<file path="src/rtl/alu_issue.sv">
// Issue/response sequencer for a single-cycle ALU with registered flags.
// Accepts one operation at a time, drives the ALU, and holds the captured result until taken.
module alu_issue #(
   parameter int unsigned CNT_W = 16
) (
   input  logic             clk_i,
   input  logic             rst_ni,
   input  logic             req_valid_i,
   output logic             req_ready_o,
   input  logic [31:0]      req_op1_i,
   input  logic [31:0]      req_op2_i,
   input  logic [3:0]       req_oprt_i,
   output logic [31:0]      alu_op1_o,
   output logic [31:0]      alu_op2_o,
   output logic [3:0]       alu_oprt_o,
   output logic             alu_en_o,
   input  logic [31:0]      alu_res_i,
   input  logic [10:0]      alu_flag_i,
   output logic             rsp_valid_o,
   input  logic             rsp_ready_i,
   output logic [31:0]      rsp_res_o,
   output logic [3:0]       rsp_flag_o,
   output logic             rsp_err_o,
   output logic             busy_o,
   output logic [CNT_W-1:0] op_count_o
);

   localparam int unsigned DATA_W = 32;
   localparam int unsigned OPRT_W = 4;
   localparam int unsigned FLAG_W = 4;
   localparam logic [DATA_W-1:0] ERR_RES = DATA_W'(32'h8000_0000);

   typedef enum logic [1:0] {
      IDLE = 2'd0,
      EXEC = 2'd1,
      FLAG = 2'd2,
      RESP = 2'd3
   } state_e;

   state_e              state_q, state_d;
   logic [DATA_W-1:0]   op1_q, op1_d;
   logic [DATA_W-1:0]   op2_q, op2_d;
   logic [OPRT_W-1:0]   oprt_q, oprt_d;
   logic [DATA_W-1:0]   res_q, res_d;
   logic [FLAG_W-1:0]   flag_q, flag_d;
   logic                err_q, err_d;
   logic                alu_en_q, alu_en_d;
   logic                valid_q, valid_d;
   logic                busy_q, busy_d;
   logic [CNT_W-1:0]    cnt_q, cnt_d;
   logic                accept;

   // Only N/Z/C/V are consumed; the remaining ALU flag bits are ignored.
   logic unused_flag_bits;
   assign unused_flag_bits = ^alu_flag_i[10:FLAG_W];

   function automatic logic op_supported(input logic [OPRT_W-1:0] oprt);
      return !(oprt inside {4'b0010, 4'b0011, 4'b1110, 4'b1111});
   endfunction

   // Ready in IDLE, or when the held response is being taken this cycle.
   assign req_ready_o = (state_q == IDLE) || ((state_q == RESP) && rsp_ready_i);
   assign accept      = req_valid_i && req_ready_o;

   always_comb begin
      state_d  = state_q;
      op1_d    = op1_q;
      op2_d    = op2_q;
      oprt_d   = oprt_q;
      res_d    = res_q;
      flag_d   = flag_q;
      err_d    = err_q;
      cnt_d    = cnt_q;
      alu_en_d = 1'b0;
      valid_d  = 1'b0;
      busy_d   = 1'b0;

      unique case (state_q)
         IDLE: ;
         EXEC: begin
            res_d   = alu_res_i;
            state_d = FLAG;
         end
         FLAG: begin
            flag_d  = alu_flag_i[FLAG_W-1:0];
            err_d   = 1'b0;
            state_d = RESP;
         end
         RESP: begin
            if (rsp_ready_i) begin
               cnt_d   = cnt_q + CNT_W'(1);
               state_d = IDLE;
            end
         end
         default: state_d = IDLE;
      endcase

      // A new accept overrides the IDLE return of a completing response.
      if (accept) begin
         op1_d  = req_op1_i;
         op2_d  = req_op2_i;
         oprt_d = req_oprt_i;
         if (op_supported(req_oprt_i)) begin
            state_d = EXEC;
         end else begin
            res_d   = ERR_RES;
            flag_d  = '0;
            err_d   = 1'b1;
            state_d = RESP;
         end
      end

      alu_en_d = (state_d == EXEC) || (state_d == FLAG);
      valid_d  = (state_d == RESP);
      busy_d   = (state_d != IDLE);
   end

   always_ff @(posedge clk_i or negedge rst_ni) begin
      if (!rst_ni) begin
         state_q  <= IDLE;
         op1_q    <= '0;
         op2_q    <= '0;
         oprt_q   <= '0;
         res_q    <= '0;
         flag_q   <= '0;
         err_q    <= 1'b0;
         alu_en_q <= 1'b0;
         valid_q  <= 1'b0;
         busy_q   <= 1'b0;
         cnt_q    <= '0;
      end else begin
         state_q  <= state_d;
         op1_q    <= op1_d;
         op2_q    <= op2_d;
         oprt_q   <= oprt_d;
         res_q    <= res_d;
         flag_q   <= flag_d;
         err_q    <= err_d;
         alu_en_q <= alu_en_d;
         valid_q  <= valid_d;
         busy_q   <= busy_d;
         cnt_q    <= cnt_d;
      end
   end

   assign alu_op1_o   = op1_q;
   assign alu_op2_o   = op2_q;
   assign alu_oprt_o  = oprt_q;
   assign alu_en_o    = alu_en_q;
   assign rsp_valid_o = valid_q;
   assign rsp_res_o   = res_q;
   assign rsp_flag_o  = flag_q;
   assign rsp_err_o   = err_q;
   assign busy_o      = busy_q;
   assign op_count_o  = cnt_q;

endmodule

</file>
<file path="config.mk">
export PLATFORM = ihp-sg13g2
export DESIGN_NAME = alu_issue
export DESIGN_NICKNAME = d
export VERILOG_FILES = /design/src/rtl/alu_issue.sv
export SDC_FILE = /design/constraint.sdc
export NUM_CORES = 1
export LEC_CHECK = 0
export BUFFER_PORTS_ARGS = -buffer_cell sg13g2_buf_2
export CORE_UTILIZATION = 48
export CTS_CLUSTER_DIAMETER = 60
export DETAILED_ROUTE_END_ITERATION = 8
export GPL_ROUTABILITY_DRIVEN = 0
export PLACE_DENSITY = 0.8
export SYNTH_ARGS = -nofsm -noshare
export SYNTH_HDL_FRONTEND = slang
export SYNTH_SLANG_ARGS = --single-unit
</file>
<file path="constraint.sdc">
create_clock -name clk_i -period 1.4 [get_ports clk_i]
set_clock_uncertainty 0.2 [all_clocks]
set_input_delay 0.28 -clock clk_i [delete_from_list [all_inputs] [get_ports clk_i]]
set_output_delay 0.28 -clock clk_i [all_outputs]
set_load 0.01 [all_outputs]
</file>
==> run summary, run 1 <==
status: finished, violations left
failing checks: max-fanout violations, negative setup slack
vias in the first global route: 4873
sequential area share after synthesis: 68.1%
Worst Path Required: 920 ps
unrepaired setup endpoints after global routing: yes
H-tree Lvls: 5
FF-to-FF path depth: 7
initial antenna violation count: 0
peak fanout along the critical path: 2
DP Worst Slack: -36.5 ps
Core Area: 18100 µm²
Buffers on Ports: 232
CP Data Arrival Time: 930 ps
Tmin final: 1410 ps
HPWL Detailed: 16900 µm
Max-slew headroom: 89.8%
crit start category: register
first-pass GRT wire length: 37900 µm
Synth Cell Area: 9060 µm²
Global Route Usage Sum: 11.7%
largest net degree at the start of global routing: 17
Mapped Nets: 493
diode count: 0
multi-input logic area: 2720 µm²
WL/cell: 31.7 µm
#FFs+latches synth: 126
Peak Freq: 0.711 GHz
Final Max Slew Viols: 0
clock sink total: 126
Worst-Margin Slew: 256 ps
cts bufs inserted: 49
Static Leak: 385 nW
worst setup margin: -6.28 ps
final setup fails: 1
Power Dens Cells: 1010 nW/µm²
# Taps: 0
most frequent cells in the layout: buf_2 (248), dfrbpq_1 (124), dlygate4sd3_1 (109)
reg2reg end: op_count_o[15]
Total Routed Length: 26100 µm
Worst Hold Launch: op_count_o[12]
Worst Path Buf+Inv: 1
Metal4 WL post-DR: 1270 µm
CTS root buffer: buf_4
period utilization: 100%
Worst R2R Start: state_q[0]
VDD IR max: 0.00981 V
syn avg cell area: 24.0 µm²
worst hold stages: 1
share of cells above drive strength 1: 39.4%
Hold WC Path Type: reg2reg
Yosys cell types: 24
DRC violations left: 0
Pre-antenna DRT Iters: 6
cell taking the most area after synthesis: dfrbpq_1
ANT nets after route: 0
hold endpoint: op_count_o[12]
number of I/O pins: 240
Synth Warn #: 1
CTS tree: built
Crit path max-delay family: simple AND/OR/NAND/NOR gates
drt initial violations: 259
Rows: 35
Worst-path clk slew: 40 ps
vias per std cell: 5.76
max cap viols: 0
Skew-Pair Late Insertion Delay: 420 ps
Overflow after GRT: 0
worst-case hold slack: 95.9 ps
Initial Util: 50.1%
Max Buffers Root-to-Sink: 3
ranking of synthesized cells by area: dfrbpq_1 (68%), mux2_1 (14%), nand2_1 (6.2%)
slowest stage cell, crit path: dfrbpq_2
WS Path Type: reg2out
Nets: 938
Metal2 wire length: 15600 µm
most common cell after layout, fill and taps aside: buf_2
worst-path cell chain: and3_1, or2_1, buf_2
post-synth top area share: 68.1%
Layout area overhead: 60.4%
Die Ht: 172 µm
max-fanout violation count: 1
reg-to-reg slack, setup: 50 ps
Reg area: 6180 µm²
total number of vias: 4737
Final Hold Fails: 0
Die Wd: 172 µm
CP peak stage delay: 200 ps
# fillers: 616
Die Area: 29700 µm²
crit end category: primary output
Syn Inst Count: 378
Metal3 wire len: 9140 µm
## flip-flops by register name, indices dropped and copies added (netlist names)
name,flops
rsp_res_o,32
alu_op1_o,32
op_count_o,16
alu_en_o,1
alu_oprt_o,4
rsp_flag_o,4
alu_op2_o,32
busy_o,1
rsp_valid_o,1
rsp_err_o,1
state_q,2
## how the worst max path moves through the flow
stage,from,cells after the start,slack [ps],endpoint
after floorplan,rsp_ready_i,4,90,op_count_o[10]
after global placement,rsp_ready_i,8,6,rsp_res_o[19]
after detailed placement,rsp_ready_i,7,-40,alu_op2_o[22]
after CTS,state_q[0],4,-20,req_ready_o
after global routing,state_q[0],3,-70,req_ready_o
final,state_q[0],3,-6,req_ready_o
## layout make-up
type,instances,area share [%]
clock buffer,49,5.89
clock inverter,2,0.0749
inverter,1,0.0375
multi-input combinational,232,18.7
sequential,126,42.5
timing repair buffer,413,32.8
## stage by stage
stage               setup TNS (ps)  std cells  instance area (µm²)  total power, mW  util, %
floorplan                        0        378                 9060             9.33        -
global placement                 0        653                11800             11.3     65.0
detailed placement            -702        655                11800             11.5     65.1
CTS                          -20.6        818                14500             14.4     79.9
global route                  -142        823                14500             15.2     80.3
finish                       -6.28        823                14500             14.6     80.3
## worst register-to-register path, stage by stage (launching register included)
cell and delay, ps:
dfrbpq_2 200, buf_8 70, buf_2 90, nand4_1 170, nor3_2 140, buf_8 120, nand4_1 130, xnor2_1 120
## Yosys cell counts
cell type and count:
dfrbpq_1 126, nand2_1 78, mux2_1 68, a21oi_1 36, xnor2_1 14, buf_2 10
buf_1 7, nand3_1 5, nand4_1 5, and2_1 3, nand2b_1 3, nor2_1 3
nor2b_1 3, o21ai_1 3, xor2_1 3, and3_1 2, or2_1 2, a21o_1 1
and4_1 1, buf_4 1, buf_8 1, inv_1 1, nand3b_1 1, nor3_2 1
## power breakdown
part	switching [mW]	internal, mW
sequential	0.620	7.07
combinational	1.87	2.29
clock	1.06	1.70
## cell families (layout without fill, tap and decap cells)
group	after synthesis	in the layout	synth area share (%)
flops	126	126	68.1
compound gates	40	40	4.04
xor+xnor	17	17	2.72
buf+inv	20	465	2.04
simple gates	107	107	9.45
mux	68	68	13.6
## metal layers
metal	part of all wire (%)	vias up	global-route usage, %
Metal5	0	-	0
Metal4	4.9	0	0.690
Metal3	35	175	14.5
Metal2	60	2277	33.7
Metal1	-	2285	-
## repair_timing
| action | CTS | global route |
|---|---|---|
| setup buffers | 4 | 5 |
| gates resized for setup | 4 | 8 |
| endpoints found under the hold margin | 112 | 0 |
| setup endpoints to repair | 1 | 54 |
| hold buffers | 109 | 0 |
| pin swaps | 1 | 4 |
Note: power is estimated with default switching activity, not from simulation.
==> run 2: changes to the inputs <==
- CORE_UTILIZATION: 48 -> 49
- CTS_BUF_LIST: unset -> sg13g2_buf_4
- PLACE_DENSITY: 0.8 -> 0.81
==> run 2 against run 1 <==
The run still ends with max-fanout violations, negative setup slack unresolved. Total power down 3.7%. Utilization down 0.72 points. Fmax down 0.68%. Clock-buffer cell count unchanged. Setup slack worse by 9.6 ps. Combinational power about the same. Via count down 0.99%. Cell count up 0.36%. Flip-flop and latch count unchanged. Die area down 1.6%. Worst hold slack worse by 78 ps. Critical path type unchanged. Critical endpoint unchanged. Highest routed layer is now Metal5.
==> run summary, run 2 (synthesis gave the netlist of run 1 again) <==
crit end category: primary output
Layout area overhead: 57.3%
Global Route Usage Sum: 11.9% (+0.28 points)
WL/cell: 31.5 µm (-0.56%)
reg2reg end: rsp_valid_o
Core Area: 17900 µm² (-1.1%)
Max Buffers Root-to-Sink: 3 (unchanged)
worst setup margin: -15.9 ps (-9.63 ps)
number of I/O pins: 240 (unchanged)
Worst Path Required: 920 ps (about the same)
Tmin final: 1420 ps (+9.63 ps)
fin util: 79.6% (-0.72 points)
Pre-antenna DRT Iters: 5 (-1)
Worst R2R Start: state_q[1]
DRC violations left: 0 (unchanged)
Nets: 941 (+0.32%)
Final Max Slew Viols: 0 (unchanged)
Die Wd: 171 µm (-0.82%)
Worst Hold Launch: rsp_ready_i
first-pass GRT wire length: 37900 µm (about the same)
max cap viols: 0 (unchanged)
FF-to-FF path depth: 11 (+4)
vias in the first global route: 4803 (-1.4%)
cts bufs inserted: 49 (unchanged)
diode count: 0 (unchanged)
WS Path Type: reg2out
Rows: 35 (unchanged)
most frequent cells in the layout: buf_2 (252), dfrbpq_1 (124), dlygate4sd3_1 (105)
cell total after placement: 659 (+0.61%)
CP Data Arrival Time: 940 ps (about the same)
Power Dens Cells: 987 nW/µm² (-1.8%)
worst hold stages: 4 (+3)
# Taps: 0 (unchanged)
CTS root buffer: buf_4
total number of vias: 4690 (-0.99%)
status: finished, violations left
unrepaired setup endpoints after global routing: yes
Static Leak: 372 nW (-3.4%)
Buffers on Ports: 232 (unchanged)
VDD IR max: 0.0174 V (+78%)
vias per std cell: 5.68 (-1.4%)
ANT nets after route: 0 (unchanged)
max-fanout violation count: 1 (unchanged)
Skew-Pair Late Insertion Delay: 370 ps (-50 ps)
Final Hold Fails: 0 (unchanged)
initial antenna violation count: 0 (unchanged)
largest net degree at the start of global routing: 17 (unchanged)
crit start category: register
share of cells above drive strength 1: 38.9% (-0.51 points)
reg-to-reg slack, setup: 20 ps (-30 ps)
Die Ht: 171 µm (-0.82%)
peak fanout along the critical path: 3 (+1)
Initial Util: 50.6% (+0.53 points)
# fillers: 647 (+5.0%)
period utilization: 101% (+0.69 points)
Overflow after GRT: 0 (unchanged)
Worst-Margin Slew: 224 ps (-32.2 ps)
hold endpoint: op_count_o[1]
final setup fails: 1 (unchanged)
HPWL Detailed: 17000 µm (+0.56%)
clock sink total: 126 (unchanged)
Worst-path clk slew: 40 ps (about the same)
Total Routed Length: 26000 µm (-0.20%)
CTS tree: built
H-tree Lvls: 5 (unchanged)
Peak Freq: 0.706 GHz (-0.68%)
Max-slew headroom: 91.1% (+1.3 points)
failing checks: max-fanout violations, negative setup slack
Hold WC Path Type: in2reg
Die Area: 29200 µm² (-1.6%)
drt initial violations: 315 (+22%)
most common cell after layout, fill and taps aside: buf_2
final cell count without fillers: 826 (+0.36%)
-- run 2: cell count changes in the layout (fill, tap and decap cells not counted), sizes merged --
cell / before / now
dlygate4sd3: 109 / 105
buf: 353 / 360
-- run 2: through the flow --
step | setup WS (ps) | total power [mW] | hold WS (ps) | TNS [ps] | instance area, µm²
4_1_cts | -10.0 | 13.9 | 15.0 | -10.0 | 14200
6_report | -15.9 | 14.1 | 17.5 | -15.9 | 14300
3_3_place_gp | -7.61 | 11.3 | 72.0 | -54.6 | 11700
5_1_grt | -97.9 | 14.7 | 0.359 | -148 | 14300
3_5_place_dp | -43.1 | 11.4 | 86.0 | -308 | 11700
2_1_floorplan | 90.8 | 9.33 | 85.6 | 0 | 9060
-- run 2: cell type report --
type,count,area [µm²],share of cell area [%]
Clock inverter,2,10.9,0.0764
Multi-Input combinational cell,232,2720,19.1
Clock buffer,49,711,4.99
Inverter,1,5.44,0.0382
Sequential cell,126,6180,43.3
Timing Repair Buffer,416,4630,32.5
-- run 2: timing repair --
action | CTS | global route
gates resized for setup | 3 | 11
pin swaps | 2 | 2
endpoints found under the setup margin | 1 | 50
hold buffers | 105 | 0
setup buffers | 10 | 3
hold endpoints to repair | 109 | 0
cloned | 0 | 0
-- run 2: worst max-delay path by stage --
| stage | to | slack (ps) | start | cells past startpoint |
|---|---|---|---|---|
| after floorplan | op_count_o[10] | 90 | rsp_ready_i | 4 |
| after global placement | rsp_res_o[5] | -8 | rsp_ready_i | 8 |
| after detailed placement | rsp_flag_o[3] | -40 | rsp_ready_i | 8 |
| after CTS | req_ready_o | -10 | state_q[1] | 3 |
| after global routing | req_ready_o | -100 | state_q[1] | 3 |
| final | req_ready_o | -20 | state_q[1] | 3 |
-- run 2: critical path: stages, from the launching register on --
cell and delay (ps):
dfrbpq_2 190, and3_2 150, or2_1 110, buf_2 110
-- run 2: power by group --
group | switching [mW] | internal, mW
sequential | 0.607 | 7.07
clock | 0.968 | 1.28
combinational | 1.89 | 2.25
-- run 2: metal layers --
layer	global-route usage, %	routed length [µm]
Metal4	0.779	1530
Metal5	0	2
Metal2	35.5	15700
Metal3	14.0	8790
==> run 3: changes to the inputs <==
- GPL_TIMING_DRIVEN: unset -> 0
- PLACE_DENSITY: 0.81 -> unset
- PLACE_DENSITY_LB_ADDON: unset -> 0.08
- SLEW_MARGIN: unset -> 20
==> run 3 against run 2 <==
The flow finishes with violations (max-fanout violations). Flip-flop and latch count did not move. Fmax rose by 2.3%. Clock power about the same. Critical endpoint unchanged. Largest cell class unchanged. Highest routed layer is now Metal4.
==> run summary, run 3 (synthesis gave the netlist of run 1 again) <==
Die Area: 29200 µm² (unchanged)
Layout area overhead: 56.4%
Buffers on Ports: 232 (unchanged)
largest net degree at the start of global routing: 17 (unchanged)
vias per std cell: 5.38 (-5.3%)
Hold WC Path Type: in2reg
Skew-Pair Late Insertion Delay: 370 ps (about the same)
# Taps: 0 (unchanged)
Final Max Slew Viols: 0 (unchanged)
CP Data Arrival Time: 900 ps (-40 ps)
clock sink total: 126 (unchanged)
cts bufs inserted: 49 (unchanged)
most frequent cells in the layout: buf_2 (250), dfrbpq_1 (124), dlygate4sd3_1 (107)
Static Leak: 375 nW (+0.63%)
number of I/O pins: 240 (unchanged)
Pre-antenna DRT Iters: 4 (-1)
initial antenna violation count: 0 (unchanged)
Core Area: 17900 µm² (unchanged)
VDD IR max: 0.0211 V (+21%)
Tmin final: 1380 ps (-31.6 ps)
Power Dens Cells: 977 nW/µm² (-0.96%)
final setup fails: 0 (-1)
Rows: 35 (unchanged)
WS Path Type: reg2out
most common cell after layout, fill and taps aside: buf_2
HPWL Detailed: 16400 µm (-3.6%)
CTS root buffer: buf_4
peak fanout along the critical path: 4 (+1)
Overflow after GRT: 0 (unchanged)
share of cells above drive strength 1: 39.3% (+0.43 points)
CTS tree: built
Initial Util: 50.6% (unchanged)
Nets: 932 (-0.96%)
Worst-Margin Slew: 247 ps (+23.1 ps)
Die Wd: 171 µm (unchanged)
vias in the first global route: 4808 (+0.10%)
ANT nets after route: 0 (unchanged)
reg-to-reg slack, setup: 50 ps (+30 ps)
placed inst area: 11500 µm² (-2.1%)
failing checks: max-fanout violations
Final Hold Fails: 0 (unchanged)
drt initial violations: 225 (-29%)
max cap viols: 0 (unchanged)
Die Ht: 171 µm (unchanged)
Max Buffers Root-to-Sink: 3 (unchanged)
diode count: 0 (unchanged)
Worst Path Required: 920 ps (about the same)
slowest stage cell, crit path: dfrbpq_2
CP peak stage delay: 200 ps (about the same)
period utilization: 98.9% (-2.3 points)
worst-case hold slack: 48.3 ps (+30.8 ps)
Peak Freq: 0.722 GHz (+2.3%)
DRC violations left: 0 (unchanged)
WL/cell: 29.1 µm (-7.6%)
Total Routed Length: 23800 µm (-8.6%)
Global Route Usage Sum: 10.9% (-1.1 points)
first-pass GRT wire length: 35200 µm (-7.2%)
total number of vias: 4393 (-6.3%)
status: finished, violations left
unrepaired setup endpoints after global routing: yes
max-fanout violation count: 1 (unchanged)
crit end category: primary output
Max-slew headroom: 90.2% (-0.92 points)
worst-path cell chain: and3_2, or2_1, buf_8
crit start category: register
Worst-path clk slew: 40 ps (about the same)
final instance area: 14200 µm² (-0.56%)
H-tree Lvls: 5 (unchanged)
-- run 3: path summary, 6_finish.rpt --
check | cells past startpoint | to | startpoint
max | 3 | req_ready_o | state_q[0]
min | 4 | alu_en_o | req_oprt_i[3]
max reg2reg | 7 | alu_op2_o[16] | state_q[0]
min reg2reg | 1 | op_count_o[15] | op_count_o[15]
max in group asynchronous | 6 | rsp_res_o[19] | rst_ni
min in group asynchronous | 3 | rsp_valid_o | rst_ni
-- run 3: power by group --
| group | total (mW) | switching, mW | internal [mW] |
|---|---|---|---|
| Sequential | 7.62 | 0.551 | 7.07 |
| Clock | 2.23 | 0.957 | 1.28 |
| Combinational | 3.99 | 1.78 | 2.21 |
-- run 3: layout make-up --
class                           count  area [µm²]
Sequential cell                   126        6180
Timing Repair Buffer              389        4360
Fill cell                         657        3740
Multi-Input combinational cell    232        2720
Clock buffer                       49         711
Buffer                             18         189
Clock inverter                      2        10.9
Inverter                            1        5.44
-- run 3: repair_timing --
item / in CTS / in global routing
gates resized for setup: 22 / 19
setup buffers: 8 / 2
pin swaps: 3 / 2
endpoints found under the setup margin: 100 / 71
hold endpoints to repair: 109 / 0
hold buffers: 107 / 0
-- run 3: critical path: cells and delay by family, from the launching register on --
family	cells	cell delay [ps]
simple gates	2	250
flops	1	200
buf+inv	1	90
-- run 3: metal layers --
metal / vias up / part of all wire, % / wire length (µm) / GRT usage (%)
Metal4: 0 / 2.3 / 556 / 0.234
Metal5: - / 0 / 0 / 0
Metal1: 2263 / - / - / -
Metal2: 2056 / 56 / 13400 / 28.8
Metal3: 74 / 41 / 9840 / 15.8
-- run 3: metrics by stage --
stage	worst slack (ps)	util (%)	total power, mW	TNS (ps)	cells
after floorplan	90.8	-	9.33	0	378
after global placement	-839	62.4	11.1	-106520	610
after detailed placement	-604	64.0	11.2	-29650	651
after CTS	-22.0	78.7	13.8	-26.8	817
after global routing	-49.7	79.1	14.5	-50.4	817
final	15.7	79.1	13.8	0	817
